<file path="config.mk">
export PLATFORM = asap7
export DESIGN_NAME = core_matrix_seq_flat
export DESIGN_NICKNAME = d
export VERILOG_FILES = /design/src/rtl/core_matrix_seq_if.sv /design/src/rtl/core_matrix_seq.sv /design/src/flat_wrapper.sv
export SDC_FILE = /design/constraint.sdc
export NUM_CORES = 1
export LEC_CHECK = 0
export ABC_AREA = 1
export BUFFER_PORTS_ARGS = -buffer_cell BUFx4_ASAP7_75t_R
export CAP_MARGIN = 20
export CORE_MARGIN = 2.5
export CORE_UTILIZATION = 37
export CORNER = TC
export DETAILED_ROUTE_END_ITERATION = 6
export MAX_ROUTING_LAYER = M5
export PLACE_DENSITY = 0.65
export SYNTH_ARGS = -nofsm -noshare
export SYNTH_HDL_FRONTEND = slang
export SYNTH_SLANG_ARGS = --single-unit
</file>
<file path="constraint.sdc">
# times in ps, capacitances in fF
create_clock -name clk -period 1612 [get_ports clk]
set_input_delay 322.4 -clock clk [delete_from_list [all_inputs] [get_ports clk]]
set_output_delay 322.4 -clock clk [all_outputs]
set_load 10 [all_outputs]
</file>
<file path="src/rtl/core_matrix_seq_if.sv">
// ============================================================================
//  Module      : core_matrix_seq_if
//  Description : AXI-lite style access bus between the register slave and
//                core_matrix_seq. The master drives write/read requests.
//                The slave returns registered read data.
//  Revision    : 1.0  initial release
// ============================================================================
`default_nettype none

interface core_matrix_seq_if;
  logic        wready;
  logic [31:0] wr_addr;
  logic [31:0] wdata;
  logic        rd_en;
  logic [31:0] rd_addr;
  logic [31:0] rdata;
  logic        rvalid;

  modport master (
    output wready, wr_addr, wdata, rd_en, rd_addr,
    input  rdata, rvalid
  );

  modport slave (
    input  wready, wr_addr, wdata, rd_en, rd_addr,
    output rdata, rvalid
  );
endinterface

`default_nettype wire

</file>
<file path="src/rtl/core_matrix_seq.sv">
// ============================================================================
//  Module      : core_matrix_seq
//  Description : Clocked control front-end for the NxN coupled-oscillator core.
//                It decodes weight and control accesses into registered
//                one-hot column/shorted-cell write strobes. It also runs the
//                solve sequence: hold the Ising reset, anneal, settle, and
//                then capture the synchronised spins.
//  Revision    : 1.0  initial release
// ============================================================================
`default_nettype none

module core_matrix_seq #(
  parameter int         N           = 8,
  parameter int         NUM_WEIGHTS = 5,
  parameter logic [7:0] CTRL_MASK   = 8'hC0,
  parameter logic [7:0] WEIGHT_MASK = 8'h00,
  parameter int         RST_CYCLES  = 16,
  parameter int         CNT_W       = 32
) (
  input  wire logic                   clk,
  input  wire logic                   axi_rstn,
  core_matrix_seq_if.slave            bus,
  output logic [N-1:0]                w_col_we,
  output logic [N-1:0]                w_sh_we,
  output logic [10:0]                 w_s_addr,
  output logic [10:0]                 w_d_addr,
  output logic [NUM_WEIGHTS-1:0]      w_data,
  input  wire logic [31:0]            w_rdata_in,
  input  wire logic [N-1:0]           spins_in,
  output logic                        ising_rstn,
  output logic                        busy,
  output logic                        done
);

  localparam int          c_nspw     = (N + 31) / 32;
  localparam logic [N-1:0] c_one     = {{(N-1){1'b0}}, 1'b1};
  localparam logic [31:0] c_bad_addr = 32'hDEADBEEF;

  typedef enum logic [2:0] {
    S_IDLE   = 3'd0,
    S_RESET  = 3'd1,
    S_ANNEAL = 3'd2,
    S_SETTLE = 3'd3,
    S_DONE   = 3'd4
  } state_t;

  state_t                 r_state, w_state_nxt;
  logic [CNT_W-1:0]       r_cnt, w_cnt_nxt;
  logic                   r_busy, r_done, r_ising;
  logic [CNT_W-1:0]       r_anneal;
  logic [CNT_W-1:0]       w_anneal_eff;
  logic                   r_wr_err;
  logic [N-1:0]           r_sync1, r_sync2, r_spins;
  logic [N-1:0]           r_col_we, r_sh_we;
  logic [10:0]            r_s_addr, r_d_addr;
  logic [NUM_WEIGHTS-1:0] r_data;
  logic                   r_rvalid, r_rd_wt;
  logic [31:0]            r_rdata;

  logic [31:0]            w_addr;
  logic [10:0]            w_s, w_d, w_k;
  logic [7:0]             w_off;
  logic                   w_is_wt, w_is_ctrl, w_in_range;
  logic                   w_start, w_abort;
  logic [5:0]             w_m;
  logic [c_nspw*32-1:0]   w_spins_pad;
  logic [31:0]            w_ctrl_rdata;

  // Address decode shared by writes and reads; a write owns the decoder when both are present.
  always_comb begin
    w_addr     = bus.wready ? bus.wr_addr : bus.rd_addr;
    w_s        = w_addr[12:2];
    w_d        = w_addr[23:13];
    w_off      = w_addr[7:0];
    w_is_wt    = (w_addr[31:24] == WEIGHT_MASK);
    w_is_ctrl  = !w_is_wt && (w_addr[31:24] == CTRL_MASK);
    w_in_range = ({1'b0, w_s} < 12'(N)) && ({1'b0, w_d} < 12'(N));
    if (w_s >= w_d) begin
      w_k = w_s - w_d;
    end else begin
      w_k = 11'(12'(w_s) + 12'(N) - 12'(w_d));
    end
    w_abort      = bus.wready && w_is_ctrl && (w_off == 8'h00) && bus.wdata[1];
    w_start      = bus.wready && w_is_ctrl && (w_off == 8'h00) && bus.wdata[0] && !bus.wdata[1];
    w_anneal_eff = (r_anneal == '0) ? CNT_W'(1) : r_anneal;
  end

  // Control register read mux, including the zero-padded captured spin words.
  always_comb begin
    w_spins_pad        = '0;
    w_spins_pad[N-1:0] = r_spins;
    w_m                = w_off[7:2] - 6'd4;
    w_ctrl_rdata       = c_bad_addr;
    case (w_off)
      8'h00:   w_ctrl_rdata = 32'h0;
      8'h04:   w_ctrl_rdata = 32'(r_anneal);
      8'h08:   w_ctrl_rdata = {29'b0, r_wr_err, r_done, r_busy};
      default: begin
        if ((w_off >= 8'h10) && (w_off[1:0] == 2'b00) && (int'(w_m) < c_nspw)) begin
          w_ctrl_rdata = w_spins_pad[int'(w_m)*32 +: 32];
        end
      end
    endcase
  end

  // Run sequence next state; abort overrides everything, start only acts from IDLE or DONE.
  always_comb begin
    w_state_nxt = r_state;
    w_cnt_nxt   = r_cnt;
    case (r_state)
      S_IDLE, S_DONE: begin
        if (w_start) begin
          w_state_nxt = S_RESET;
          w_cnt_nxt   = CNT_W'(RST_CYCLES);
        end
      end
      S_RESET: begin
        if (r_cnt == CNT_W'(1)) begin
          w_state_nxt = S_ANNEAL;
          w_cnt_nxt   = w_anneal_eff;
        end else begin
          w_cnt_nxt = r_cnt - CNT_W'(1);
        end
      end
      S_ANNEAL: begin
        if (r_cnt == CNT_W'(1)) begin
          w_state_nxt = S_SETTLE;
          w_cnt_nxt   = CNT_W'(2);
        end else begin
          w_cnt_nxt = r_cnt - CNT_W'(1);
        end
      end
      S_SETTLE: begin
        if (r_cnt == CNT_W'(1)) begin
          w_state_nxt = S_DONE;
        end else begin
          w_cnt_nxt = r_cnt - CNT_W'(1);
        end
      end
      default: w_state_nxt = S_IDLE;
    endcase
    if (w_abort) begin
      w_state_nxt = S_IDLE;
    end
  end

  // State register; status outputs are registered so the array reset is glitch-free.
  always_ff @(posedge clk or negedge axi_rstn) begin
    if (!axi_rstn) begin
      r_state <= S_IDLE;
      r_cnt   <= '0;
      r_busy  <= 1'b0;
      r_done  <= 1'b0;
      r_ising <= 1'b0;
    end else begin
      r_state <= w_state_nxt;
      r_cnt   <= w_cnt_nxt;
      r_busy  <= (w_state_nxt == S_RESET) || (w_state_nxt == S_ANNEAL) || (w_state_nxt == S_SETTLE);
      r_done  <= (w_state_nxt == S_DONE);
      r_ising <= (w_state_nxt == S_ANNEAL) || (w_state_nxt == S_SETTLE) || (w_state_nxt == S_DONE);
    end
  end

  // Two-flop spin synchroniser and capture on the SETTLE to DONE transition.
  always_ff @(posedge clk or negedge axi_rstn) begin
    if (!axi_rstn) begin
      r_sync1 <= '0;
      r_sync2 <= '0;
      r_spins <= '0;
    end else begin
      r_sync1 <= spins_in;
      r_sync2 <= r_sync1;
      if ((r_state == S_SETTLE) && (w_state_nxt == S_DONE)) begin
        r_spins <= r_sync2;
      end
    end
  end

  // Weight/control write path and registered read response.
  always_ff @(posedge clk or negedge axi_rstn) begin
    if (!axi_rstn) begin
      r_col_we <= '0;
      r_sh_we  <= '0;
      r_s_addr <= '0;
      r_d_addr <= '0;
      r_data   <= '0;
      r_anneal <= '0;
      r_wr_err <= 1'b0;
      r_rvalid <= 1'b0;
      r_rd_wt  <= 1'b0;
      r_rdata  <= '0;
    end else begin
      r_col_we <= '0;
      r_sh_we  <= '0;
      r_rvalid <= bus.rd_en;
      r_rd_wt  <= 1'b0;
      if (bus.wready) begin
        if (w_is_wt) begin
          if (w_in_range) begin
            if (r_busy) begin
              r_wr_err <= 1'b1;
            end else begin
              r_s_addr <= w_s;
              r_d_addr <= w_d;
              r_data   <= bus.wdata[NUM_WEIGHTS-1:0];
              if (w_k == 11'd0) begin
                r_sh_we <= c_one << w_s;
              end else begin
                r_col_we <= c_one << w_k;
              end
            end
          end
        end else if (w_is_ctrl) begin
          case (w_off)
            8'h04:   r_anneal <= bus.wdata[CNT_W-1:0];
            8'h08:   r_wr_err <= 1'b0;
            default: ;
          endcase
        end
      end
      if (bus.rd_en) begin
        if (bus.wready) begin
          r_rdata <= 32'h0;
        end else if (w_is_wt) begin
          if (w_in_range) begin
            // Array readback is combinational on the new index, so it is forwarded in the rvalid cycle.
            r_s_addr <= w_s;
            r_d_addr <= w_d;
            r_rd_wt  <= 1'b1;
            r_rdata  <= 32'h0;
          end else begin
            r_rdata <= c_bad_addr;
          end
        end else if (w_is_ctrl) begin
          r_rdata <= w_ctrl_rdata;
        end else begin
          r_rdata <= c_bad_addr;
        end
      end
    end
  end

  assign bus.rdata  = r_rd_wt ? w_rdata_in : r_rdata;
  assign bus.rvalid = r_rvalid;
  assign w_col_we   = r_col_we;
  assign w_sh_we    = r_sh_we;
  assign w_s_addr   = r_s_addr;
  assign w_d_addr   = r_d_addr;
  assign w_data     = r_data;
  assign ising_rstn = r_ising;
  assign busy       = r_busy;
  assign done       = r_done;

endmodule

`default_nettype wire
</file>
<file path="src/flat_wrapper.sv">
// flat-port wrapper written by rule: the top's interface ports become plain ports
module core_matrix_seq_flat 
#(
  parameter int         N           = 8,
  parameter int         NUM_WEIGHTS = 5,
  parameter logic [7:0] CTRL_MASK   = 8'hC0,
  parameter logic [7:0] WEIGHT_MASK = 8'h00,
  parameter int         RST_CYCLES  = 16,
  parameter int         CNT_W       = 32
)
  (clk, axi_rstn, w_col_we, w_sh_we, w_s_addr, w_d_addr, w_data, w_rdata_in, spins_in, ising_rstn, busy, done, bus_wready, bus_wr_addr, bus_wdata, bus_rd_en, bus_rd_addr, bus_rdata, bus_rvalid);
  core_matrix_seq_if bus_i ();
  input  wire logic clk;
  input  wire logic axi_rstn;
  output logic [N-1:0] w_col_we;
  output logic [N-1:0] w_sh_we;
  output logic [10:0] w_s_addr;
  output logic [10:0] w_d_addr;
  output logic [NUM_WEIGHTS-1:0] w_data;
  input  wire logic [31:0] w_rdata_in;
  input  wire logic [N-1:0] spins_in;
  output logic ising_rstn;
  output logic busy;
  output logic done;
  input wire logic [$bits(bus_i.wready)-1:0] bus_wready;
  input wire logic [$bits(bus_i.wr_addr)-1:0] bus_wr_addr;
  input wire logic [$bits(bus_i.wdata)-1:0] bus_wdata;
  input wire logic [$bits(bus_i.rd_en)-1:0] bus_rd_en;
  input wire logic [$bits(bus_i.rd_addr)-1:0] bus_rd_addr;
  output wire logic [$bits(bus_i.rdata)-1:0] bus_rdata;
  output wire logic [$bits(bus_i.rvalid)-1:0] bus_rvalid;
  assign bus_i.wready = bus_wready;
  assign bus_i.wr_addr = bus_wr_addr;
  assign bus_i.wdata = bus_wdata;
  assign bus_i.rd_en = bus_rd_en;
  assign bus_i.rd_addr = bus_rd_addr;
  assign bus_rdata = bus_i.rdata;
  assign bus_rvalid = bus_i.rvalid;
  core_matrix_seq #(.N(N), .NUM_WEIGHTS(NUM_WEIGHTS), .CTRL_MASK(CTRL_MASK), .WEIGHT_MASK(WEIGHT_MASK), .RST_CYCLES(RST_CYCLES), .CNT_W(CNT_W)) u_core (.clk(clk), .axi_rstn(axi_rstn), .bus(bus_i), .w_col_we(w_col_we), .w_sh_we(w_sh_we), .w_s_addr(w_s_addr), .w_d_addr(w_d_addr), .w_data(w_data), .w_rdata_in(w_rdata_in), .spins_in(spins_in), .ising_rstn(ising_rstn), .busy(busy), .done(done));
endmodule
</file>
==> results of run 1 <==
cell type report:
class | instances | area [sq um]
fillers | 2225 | 234
clock buffers | 17 | 3.37
inverters | 208 | 9.16
multi-input cells | 824 | 85.9
well taps | 154 | 4.49
tie cells | 171 | 7.48
flip-flops and latches | 170 | 64.4
clock inverters | 15 | 3.99
repair buffers | 221 | 22.6
per-layer routing:
| metal | share of wire [%] | wire length [um] |
|---|---|---|
| M7 | 0 | 0 |
| M6 | 0 | 0 |
| M5 | 4.5 | 186 |
| M4 | 13 | 529 |
| M3 | 48 | 1970 |
| M2 | 35 | 1450 |
cells in the mapped netlist, drive strengths merged, types with 2 or more instances:
cell and count:
AOI22 4, AO221 4, AO22 10, AND2 66, AND3 30, OR3 15
INV 208, DFFASRHQN 170, XOR2 28, AO21 61, NOR2 138, OAI21 65
OR4 2, AOI211 2, XNOR2 7, AO32 4, OA22 8, OA21 72
OR2 5, OA211 2, AND5 8, NOR3 11, BUF 42, AOI21 34
AND4 27, NAND2 175, OAI22 26, FA 9, NAND3 10
worst min path at each step:
stage	start	slack, ps	to
3_3_place_gp	u_core.r_sync1[0]$_DFF_PN0_	47	u_core.r_sync2[0]$_DFF_PN0_
2_1_floorplan	u_core.r_sync1[0]$_DFF_PN0_	47	u_core.r_sync2[0]$_DFF_PN0_
6_report	u_core.r_sync1[3]$_DFF_PN0_	42	u_core.r_sync2[3]$_DFF_PN0_
3_5_place_dp	u_core.r_sync1[2]$_DFF_PN0_	47	u_core.r_sync2[2]$_DFF_PN0_
4_1_cts	u_core.r_sync1[3]$_DFF_PN0_	43	u_core.r_sync2[3]$_DFF_PN0_
5_1_grt	u_core.r_sync1[6]$_DFF_PN0_	43	u_core.r_sync2[6]$_DFF_PN0_
where the power goes:
part / leakage, nW / switching, mW / internal [mW]
Sequential: 29.2 / 0.00194 / 0.0905
Clock: 7.75 / 0.0600 / 0.0517
Combinational: 123 / 0.0468 / 0.0297
cell families (layout without fill, tap and decap cells):
group / after synthesis / in the layout
and+or+nand+nor: 488 / 488
other: 2 / 171
DFF: 170 / 170
xor gates and xnor gates: 35 / 35
adders and majority gates: 9 / 9
AOI/OAI and AO/OA: 292 / 292
buffers and inverters: 250 / 461
registers in the layout, indices dropped and copies added (netlist names), 2 cells and up:
| register | flops |
|---|---|
| u_core.r_state | 2 |
| u_core.r_rdata | 32 |
| u_core.w_d_addr | 11 |
| u_core.r_sync2 | 8 |
| u_core.w_data | 5 |
| u_core.w_sh_we | 8 |
| u_core.w_s_addr | 11 |
| u_core.r_spins | 8 |
| u_core.r_sync1 | 8 |
| u_core.w_col_we | 7 |
| u_core.r_anneal | 32 |
| u_core.r_cnt | 32 |
metrics by stage:
stage	utilization, %	instances	hold WS, ps	worst slack (ps)	power [mW]
floorplan	-	1415	46.6	822	0.152
global placement	44.5	1748	47.2	695	0.171
detailed placement	44.5	1748	47.1	688	0.172
CTS	46.2	1780	42.5	783	0.283
global route	46.2	1780	43.4	748	0.290
finish	46.2	1780	41.7	760	0.281
worst max-delay path: stages:
cell,delay (ps)
BUFx4,61
NAND2x1,50
OAI21x1,30
INVx1,33
NOR2x1,20
FAx1,93
INVx1,35
AND2x2,32
AND2x2,23
AOI21x1,12
AND2x2,23
NOR2x1,12
NOR2x1,12
NAND2x1,19
NOR2x1,24
AOI21x1,26
NAND2x2,29
NOR2x2,14
==> load_flow_metrics.sql, run 1 <==
INSERT INTO impl_metrics (metric_group, metric, value, unit) VALUES
('setup_path', 'critical_path.max_fanout', '65', ''),
('yosys', 'synth.cell_area', '163', 'sq um'),
('global_routing', 'globalRouteOverflowTotal', '0', ''),
('final_layout', 'final_common_cell', 'BUFx4', ''),
('route', 'num_vias', '11800', ''),
('global_routing', 'grt_use_m3', '14.6', '%'),
('sta', 'relSlewSlack', '19.2', '%'),
('power_and_ir_drop', 'power.density_cell_area', '1390', 'mW/mm^2'),
('hold_path', 'hold_depth', '1', ''),
('setup_path', 'worst_ep_required_time', '1678', 'ps'),
('yosys', 'post-synth-top-area-cell', 'DFFASRHQNx1', ''),
('route', 'routedWlPerCell', '2.33', 'um'),
('yosys', 'synthFlopType', 'DFFASRHQNx1', ''),
('final_layout', 'antenna-diode-count', '0', ''),
('route', 'detail-route-antenna-nets', '0', ''),
('global_routing', 'fraction_of_m2_tracks_used_by_global_routing', '15.3', '%'),
('placed_design', 'dp.final_hpwl', '3370', 'um'),
('sta', 'grt_setup_unrepaired', 'no', ''),
('yosys', 'ys_async_sr_fraction', '100', '%'),
('yosys', 'synth_xor_area_share', '3.45', '%'),
('yosys', 'postSynthAreaPerCell', '0.131', 'sq um'),
('route', 'detail_route.drc_violations', '0', ''),
('sta', 'fin_worst_skew', '7.98', 'ps'),
('power_and_ir_drop', 'vdd_ir_drop_max', '0.995', 'mV'),
('global_routing', 'grt_util_m4', '4.50', '%'),
('clock_network', 'clk_pin_slew_worst_paths', '19', 'ps'),
('floorplanning', 'num_io_pins', '219', ''),
('clock_network', 'number_of_buffers_created_by_cts', '17', ''),
('final_layout', 'postLayoutCellArea', '201', 'sq um'),
('sta', 'final.setup.tns', '0', 'ps'),
('clock_network', 'cts-hold-fix-buffers', '0', ''),
('floorplanning', 'floorplan.rows', '77', ''),
('route', 'detailedRoute.firstPassIterationCount', '4', ''),
('outcome', 'run_status', 'finished clean', ''),
('setup_path', 'timing.critical_path.to_type', 'flip-flop', ''),
('job', 'cap_violations', '0', ''),
('sta', 'worst-slew-pin-transition', '259', 'ps'),
('final_layout', 'post_route_cells_drive_above_1_share', '28.0', '%'),
('floorplanning', 'starting_utilization_of_the_core_area', '37.4', '%'),
('yosys', 'simple_gate_portion_of_the_synthesized_area', '28.0', '%'),
('global_routing', 'largest_net_degree_at_the_start_of_global_routing', '108', ''),
('setup_path', 'r2r-start', 'u_core.r_cnt[12]$_DFFE_PN0P_', ''),
('setup_path', 'worstSetupStartpointType', 'primary input', ''),
('yosys', 'share_of_synthesized_area_occupied_by_flip_flops_and_latches', '39.5', '%'),
('clock_network', 'cts_tree', 'built', ''),
('yosys', 'synth_comb_area_leader', 'simple AND/OR/NAND/NOR gates', ''),
('clock_network', 'tritoncts_num_sinks', '170', ''),
('floorplanning', 'design.core.area', '436', 'sq um'),
('route', 'first_iteration_detailed_routing_drc_count', '245', ''),
('final_layout', 'final_nets', '1762', ''),
('yosys', 'postSynthCellCount', '1246', ''),
('route', 'wirelength', '4140', 'um'),
('sta', 'timing.fmax', '1.17', 'GHz'),
('global_routing', 'grt_pass1_wl', '6290', 'um'),
('clock_network', 'cts_root_buffer', 'BUFx4', ''),
('floorplanning', 'fp.dieH', '26.0', 'um'),
('setup_path', 'path_class', 'primary input to flip-flop', ''),
('clock_network', 'ctsLongestPathBuffers', '2', ''),
('final_layout', 'final_cell_mix', '217 x BUFx4, 206 x INVx1, 170 x NAND2x1, 170 x DFFASRHQNx1, 170 x TIEHIx1', ''),
('clock_network', 'cts_repair_resize_count', '0', ''),
('placed_design', 'post_dp_cell_area', '194', 'sq um'),
('setup_path', 'crit_start', 'bus_wready', ''),
('floorplanning', 'design.die.area', '676', 'sq um'),
('sta', 'final_setup_vio_count', '0', ''),
('floorplanning', 'dieWidth', '26.0', 'um'),
('sta', 'hold_viol', '0', ''),
('power_and_ir_drop', 'cellLeakagePower', '160', 'nW'),
('route', 'post_drt_via_cell_ratio', '6.62', ''),
('global_routing', 'groute.usage.overall', '9.70', '%'),
('yosys', 'post_synth_cell_types', '40', ''),
('clock_network', 'post-cts-setup-buffer-count', '0', '');
Power figures use the tool's default switching activity.
==> run 2, diff against run 1 <==
==> constraint.sdc (replaced) <==
# times in ps, capacitances in fF
create_clock -name clk -period 840 [get_ports clk]
set_input_delay 168 -clock clk [delete_from_list [all_inputs] [get_ports clk]]
set_output_delay 168 -clock clk [all_outputs]
set_load 10 [all_outputs]
==> load_flow_metrics.sql, run 2 (synthesis results as in run 1) <==
INSERT INTO impl_metrics (metric_group, metric, value, unit) VALUES
('setup_path', 'r2r_end', 'u_core.r_cnt[28]$_DFFE_PN0P_', ''),
('power_and_ir_drop', 'clockPowerShare', '38.4', '%'),
('power_and_ir_drop', 'seq_power_share', '33.7', '%'),
('clock_network', 'number_of_buffers_created_by_cts', '17', ''),
('global_routing', 'globalRouteOverflowTotal', '0', ''),
('final_layout', 'final_nets', '1767', ''),
('route', 'm2Wirelength', '1450', 'um'),
('route', 'detailedRoute.firstPassIterationCount', '5', ''),
('clock_network', 'cts_repair_resize_count', '0', ''),
('clock_network', 'clk_pin_slew_worst_paths', '17', 'ps'),
('route', 'post_drt_via_cell_ratio', '6.62', ''),
('power_and_ir_drop', 'power.density_cell_area', '2640', 'mW/mm^2'),
('hold_path', 'hp-class', 'flip-flop to flip-flop', ''),
('route', 'detail_route.drc_violations', '0', ''),
('route', 'routedWlPerCell', '2.31', 'um'),
('route', 'num_vias', '11800', ''),
('power_and_ir_drop', 'vdd_ir_drop_max', '1.76', 'mV'),
('clock_network', 'cts_tree', 'built', ''),
('setup_path', 'crit_start', 'bus_wready', ''),
('setup_path', 'r2r-start', 'u_core.r_cnt[18]$_DFFE_PN0P_', ''),
('setup_path', 'critical_path.max_fanout', '42', ''),
('final_layout', 'reg.largest.list', 'u_core.r_anneal: 32 flops, u_core.r_cnt: 32 flops, u_core.r_rdata: 32 flops', ''),
('final_layout', 'post_route_cells_drive_above_1_share', '28.3', '%'),
('sta', 'finalWorstPathRequiredPeriod', '645', 'ps'),
('sta', 'final_setup_vio_count', '0', ''),
('setup_path', 'worst_ep_required_time', '903', 'ps'),
('power_and_ir_drop', 'internal_power', '337', 'uW'),
('sta', 'worst-slew-pin-transition', '242', 'ps'),
('setup_path', 'path_class', 'primary input to flip-flop', ''),
('sta', 'layout_worst_path_cycle_share', '76.8', '%'),
('setup_path', 'timing.critical_path.to_type', 'flip-flop', ''),
('hold_path', 'whs_endpoint', 'u_core.r_sync2[3]$_DFF_PN0_', ''),
('placed_design', 'dp.final_hpwl', '3340', 'um'),
('job', 'cap_violations', '0', ''),
('floorplanning', 'design.core.area', '436', 'sq um'),
('clock_network', 'cts_root_buffer', 'BUFx4', ''),
('floorplanning', 'num_io_pins', '219', ''),
('sta', 'final.setup.tns', '0', 'ps'),
('sta', 'relSlewSlack', '24.2', '%'),
('power_and_ir_drop', 'sw_frac_of_total', '36.3', '%'),
('placed_design', 'buffer_ports.inserted', '217', ''),
('route', 'wirelength', '4130', 'um'),
('placed_design', 'dpl.cell_count', '1753', ''),
('clock_network', 'ctsLongestPathBuffers', '2', ''),
('route', 'detail-route-antenna-nets', '0', ''),
('setup_path', 'worstSetupStartpointType', 'primary input', ''),
('clock_network', 'clk_latency', '91', 'ps'),
('floorplanning', 'fp.dieH', '26.0', 'um'),
('sta', 'fin_worst_skew', '6.90', 'ps'),
('sta', 'grt_setup_unrepaired', 'no', ''),
('clock_network', 'clock_tree.htree_level_count', '4', ''),
('route', 'detailroute.wirelength.m3', '1980', 'um'),
('floorplanning', 'dieWidth', '26.0', 'um'),
('outcome', 'run_status', 'finished clean', ''),
('final_layout', 'final_cell_mix', '217 x BUFx4, 206 x INVx1, 170 x NAND2x1, 170 x DFFASRHQNx1, 170 x TIEHIx1', ''),
('sta', 'hold_viol', '0', ''),
('clock_network', 'post-cts-setup-buffer-count', '0', ''),
('route', 'm4WireLength', '514', 'um'),
('final_layout', 'area.growth.synth_to_final', '22.7', '%'),
('clock_network', 'tritoncts_num_sinks', '170', ''),
('floorplanning', 'starting_utilization_of_the_core_area', '37.4', '%'),
('hold_path', 'hold_depth', '1', ''),
('setup_path', 'r2r_setup_slack', '366', 'ps'),
('floorplanning', 'design.die.area', '676', 'sq um'),
('sta', 'slew_violations', '0', ''),
('global_routing', 'groute.usage.overall', '9.61', '%'),
('setup_path', 'critical_path_arrival', '708', 'ps'),
('route', 'first_iteration_detailed_routing_drc_count', '188', ''),
('global_routing', 'grt_pass1_wl', '6260', 'um'),
('placed_design', 'gp_congestion', '0.617', ''),
('final_layout', 'final_common_cell', 'BUFx4', ''),
('global_routing', 'grt_pass1_vias', '11000', ''),
('final_layout', 'layout.cells.non_filler', '1785', ''),
('power_and_ir_drop', 'switching_pwr', '191', 'uW'),
('final_layout', 'final_core_utilization', '45.9', '%'),
('sta', 'hold-worst-slack', '41.7', 'ps'),
('setup_path', 'ff2ff_path_depth', '10', ''),
('floorplanning', 'floorplan.rows', '77', ''),
('final_layout', 'antenna-diode-count', '0', ''),
('power_and_ir_drop', 'cellLeakagePower', '161', 'nW'),
('power_and_ir_drop', 'power', '528', 'uW'),
('sta', 'timing.fmax', '1.55', 'GHz'),
('clock_network', 'cts-hold-fix-buffers', '0', ''),
('power_and_ir_drop', 'power_frac_comb', '27.9', '%'),
('global_routing', 'largest_net_degree_at_the_start_of_global_routing', '88', ''),
('hold_path', 'hp-start', 'u_core.r_sync1[3]$_DFF_PN0_', '');
run 2: cell count changes in the layout (fill, tap and decap cells not counted), sizes merged:
cell,change
CKINVDC,-8
BUF,+10
INV,+3
run 2: layer usage:
metal	up-vias	GRT usage (%)	part of all wire [%]
M7	-	-	0
M6	0	-	0
M5	0	2.30	4.2
M4	129	4.33	12
M3	605	14.7	48
M2	6527	14.9	35
M1	4562	-	-
run 2: critical path, cell delays in order:
cell and delay [ps]:
BUFx4 56, NAND2x1 42, INVx1 22, NOR2x2 34
NOR2x1 23, FAx1 58, INVx1 23, AOI21x1 31
NOR3x1 28, NOR2x2 34, XOR2x1 36, NOR2x1 21
NAND2x1 16, NOR2x1 22, AOI21x1 27, NAND2x2 28
NOR2x2 14
run 2: area by class of cell:
cell class                 count  area (sq um)
multi-input combinational    824          85.9
clock buffer                  22          4.07
timing repair buffer         226          23.2
inverter                     208          9.16
clock inverter                10          1.41
sequential                   170          64.4
tap                          154          4.49
fill                        2297           235
tie                          171          7.48
run 2: through the flow:
step / setup slack (ps) / area [sq um]
4_1_cts: 207 / 200
3_3_place_gp: 121 / 195
5_1_grt: 188 / 200
6_report: 195 / 200
3_5_place_dp: 113 / 195
2_1_floorplan: 204 / 170
run 2: worst max path at each step:
stage,end,slack (ps),cells past startpoint
after floorplan,u_core.w_col_we[1]$_DFF_PN0_,204,20
final,u_core.w_col_we[5]$_DFF_PN0_,195,17
after global placement,u_core.w_col_we[7]$_DFF_PN0_,121,18
after CTS,u_core.w_col_we[5]$_DFF_PN0_,207,18
after global routing,u_core.w_col_we[6]$_DFF_PN0_,188,18
after detailed placement,u_core.w_col_we[3]$_DFF_PN0_,113,18
run 2: power by group through the flow:
stage          registers, mW  logic [mW]  clock network (mW)
3_3_place_gp           0.182       0.147                   0
2_1_floorplan          0.182       0.110                   0
3_5_place_dp           0.182       0.148                   0
5_1_grt                0.178       0.155               0.213
6_report               0.178       0.147               0.203
4_1_cts                0.178       0.148               0.206
==> run 3, diff against run 2 <==
==> constraint.sdc (replaced) <==
# times in ps, capacitances in fF
create_clock -name clk -period 608 [get_ports clk]
set_input_delay 121.6 -clock clk [delete_from_list [all_inputs] [get_ports clk]]
set_output_delay 121.6 -clock clk [all_outputs]
set_load 10 [all_outputs]
==> load_flow_metrics.sql, run 3 (synthesis results as in run 1) <==
INSERT INTO impl_metrics (metric_group, metric, value, unit) VALUES
('sta', 'finalWorstPathRequiredPeriod', '531', 'ps'),
('power_and_ir_drop', 'vdd_ir_drop_max', '2.68', 'mV'),
('sta', 'relSlewSlack', '38.4', '%'),
('setup_path', 'crit_start', 'bus_wready', ''),
('setup_path', 'r2r_setup_slack', '175', 'ps'),
('floorplanning', 'starting_utilization_of_the_core_area', '37.4', '%'),
('route', 'post_drt_via_cell_ratio', '6.55', ''),
('clock_network', 'tritoncts_num_sinks', '170', ''),
('setup_path', 'timing.critical_path.to_type', 'flip-flop', ''),
('setup_path', 'ff2ff_path_depth', '11', ''),
('route', 'detail_route.drc_violations', '0', ''),
('power_and_ir_drop', 'power.density_cell_area', '3620', 'mW/mm^2'),
('setup_path', 'critical_path_arrival', '596', 'ps'),
('sta', 'layout_worst_path_cycle_share', '87.3', '%'),
('final_layout', 'reg.largest.list', 'u_core.r_anneal: 32 flops, u_core.r_cnt: 32 flops, u_core.r_rdata: 32 flops', ''),
('global_routing', 'largest_net_degree_at_the_start_of_global_routing', '102', ''),
('placed_design', 'dpl.cell_count', '1780', ''),
('sta', 'fin_worst_skew', '6.42', 'ps'),
('setup_path', 'timing.critical_path.slowest_cell_delay', '90', 'ps'),
('global_routing', 'grt_pass1_vias', '11200', ''),
('sta', 'slew_violations', '0', ''),
('setup_path', 'path_class', 'primary input to flip-flop', ''),
('hold_path', 'hp-class', 'primary input to flip-flop', ''),
('setup_path', 'cpMaxStageDelayCell', 'FAx1', ''),
('floorplanning', 'floorplan.rows', '77', ''),
('global_routing', 'grt_pass1_wl', '6300', 'um'),
('placed_design', 'buffer_ports.inserted', '217', ''),
('power_and_ir_drop', 'power_frac_comb', '28.2', '%'),
('global_routing', 'global_route.peak_usage_layer', 'M2', ''),
('clock_network', 'cts_root_buffer', 'BUFx4', ''),
('power_and_ir_drop', 'internal_power', '461', 'uW'),
('hold_path', 'hold_depth', '1', ''),
('final_layout', 'postLayoutCellArea', '204', 'sq um'),
('floorplanning', 'num_io_pins', '219', ''),
('power_and_ir_drop', 'cellLeakagePower', '166', 'nW'),
('clock_network', 'clk_pin_slew_worst_paths', '18', 'ps'),
('clock_network', 'ctsLongestPathBuffers', '2', ''),
('floorplanning', 'dieWidth', '26.0', 'um'),
('floorplanning', 'fp.dieH', '26.0', 'um'),
('final_layout', 'final_common_cell', 'BUFx4', ''),
('setup_path', 'worst_setup_path_endpoint', 'u_core.w_col_we[6]$_DFF_PN0_', ''),
('global_routing', 'globalRouteOverflowTotal', '0', ''),
('outcome', 'run_status', 'finished clean', ''),
('floorplanning', 'design.die.area', '676', 'sq um'),
('power_and_ir_drop', 'power', '738', 'uW'),
('sta', 'final_setup_vio_count', '0', ''),
('global_routing', 'grt_util_m4', '4.18', '%'),
('sta', 'hold-worst-slack', '38.9', 'ps'),
('setup_path', 'critical_path_cell_by_cell', 'BUFx4, BUFx6f, NAND2x1, NAND2x1, NAND2x2, FAx1, AND2x2, INVx1, NOR3x1, INVx1, AOI21x1, NOR2x1, NOR2x1, OAI21x1, NOR2x1, AOI21x1, NAND2x2, NOR2x2', ''),
('clock_network', 'number_of_buffers_created_by_cts', '17', ''),
('job', 'cap_violations', '0', ''),
('final_layout', 'final_cell_mix', '217 x BUFx4, 206 x INVx1, 170 x NAND2x1, 170 x DFFASRHQNx1, 170 x TIEHIx1', ''),
('hold_path', 'hp-start', 'spins_in[2]', ''),
('final_layout', 'sequential_cell_area', '64.4', 'sq um'),
('global_routing', 'fraction_of_m2_tracks_used_by_global_routing', '15.0', '%'),
('clock_network', 'post-cts-setup-buffer-count', '0', ''),
('clock_network', 'cts_tree', 'built', ''),
('route', 'num_vias', '11900', ''),
('sta', 'timing.fmax', '1.88', 'GHz'),
('clock_network', 'cts-hold-fix-buffers', '0', ''),
('sta', 'worst-slew-pin-transition', '197', 'ps'),
('sta', 'hold_viol', '0', ''),
('final_layout', 'layout.cells.non_filler', '1813', ''),
('setup_path', 'critical_path.max_fanout', '22', ''),
('final_layout', 'final_nets', '1795', ''),
('route', 'first_iteration_detailed_routing_drc_count', '208', ''),
('setup_path', 'critPathMostFrequentCell', 'NOR2x1', ''),
('setup_path', 'worstSetupStartpointType', 'primary input', ''),
('route', 'routedWlPerCell', '2.30', 'um'),
('global_routing', 'groute.usage.overall', '9.68', '%'),
('route', 'detail-route-antenna-nets', '0', ''),
('global_routing', 'grt_use_m3', '14.9', '%'),
('setup_path', 'r2r_end', 'u_core.r_cnt[22]$_DFFE_PN0P_', ''),
('setup_path', 'r2r-start', 'u_core.r_cnt[0]$_DFFE_PN0P_', ''),
('floorplanning', 'design.core.area', '436', 'sq um'),
('power_and_ir_drop', 'sw_frac_of_total', '37.5', '%'),
('clock_network', 'clock_tree.htree_level_count', '4', ''),
('clock_network', 'cts_repair_resize_count', '0', ''),
('power_and_ir_drop', 'seq_power_share', '33.2', '%'),
('final_layout', 'fillerInstances', '2227', ''),
('final_layout', 'area_of_the_multi_input_gates', '85.9', 'sq um'),
('final_layout', 'post_route_cells_drive_above_1_share', '29.5', '%'),
('placed_design', 'post_dp_cell_area', '197', 'sq um'),
('clock_network', 'clk_latency', '90', 'ps'),
('power_and_ir_drop', 'switching_pwr', '277', 'uW'),
('setup_path', 'worst_ep_required_time', '673', 'ps'),
('route', 'wirelength', '4160', 'um'),
('sta', 'grt_setup_unrepaired', 'no', ''),
('final_layout', 'antenna-diode-count', '0', ''),
('power_and_ir_drop', 'clockPowerShare', '38.6', '%'),
('placed_design', 'gp_congestion', '0.609', ''),
('placed_design', 'dp.final_hpwl', '3440', 'um'),
('route', 'detailedRoute.firstPassIterationCount', '4', ''),
('final_layout', 'area.growth.synth_to_final', '25.0', '%');
==> run 3: worst min-delay path by stage <==
stage | endpoint | slack [ps]
5_1_grt | u_core.r_sync1[1]$_DFF_PN0_ | 28
3_5_place_dp | u_core.r_sync2[4]$_DFF_PN0_ | 47
4_1_cts | u_core.r_sync1[1]$_DFF_PN0_ | 32
2_1_floorplan | u_core.r_sync2[0]$_DFF_PN0_ | 47
6_report | u_core.r_sync1[2]$_DFF_PN0_ | 39
3_3_place_gp | u_core.r_sync2[0]$_DFF_PN0_ | 47
==> run 3: area by class of cell <==
type / instances / area share [%]
multi-input combinational: 824 / 42.1
sequential: 170 / 31.6
timing repair buffer: 254 / 12.8
inverter: 208 / 4.49
tie: 171 / 3.67
tap: 154 / 2.20
clock buffer: 18 / 1.75
clock inverter: 14 / 1.39
==> run 3: stage by stage <==
stage	util [%]	setup WS, ps	setup TNS (ps)
2_1_floorplan	-	18.8	0
3_3_place_gp	45.2	-6.66	-42.6
3_5_place_dp	45.2	-12.3	-73.3
4_1_cts	46.7	82.8	0
5_1_grt	46.8	63.6	0
6_report	46.8	77.2	0
==> run 3: worst max-delay path: cells and delay by family <==
kind	cells	cell delay, ps
adders and majority gates	1	90
AOI/OAI and AO/OA	3	59
and+or+nand+nor	10	222
buffers and inverters	4	98
==> run 3: power groups by stage <==
stage	Combinational, mW	Sequential, mW	Clock [mW]
finish	0.208	0.245	0.285
global placement	0.207	0.252	0
global route	0.219	0.245	0.300
CTS	0.208	0.245	0.288
detailed placement	0.208	0.252	0
floorplan	0.152	0.251	0
==> run 3: layer usage <==
metal	up-vias	wire [um]
M7	-	0
M6	0	0
M5	0	194
M4	140	497
M3	631	1990
M2	6484	1480
M1	4618	-
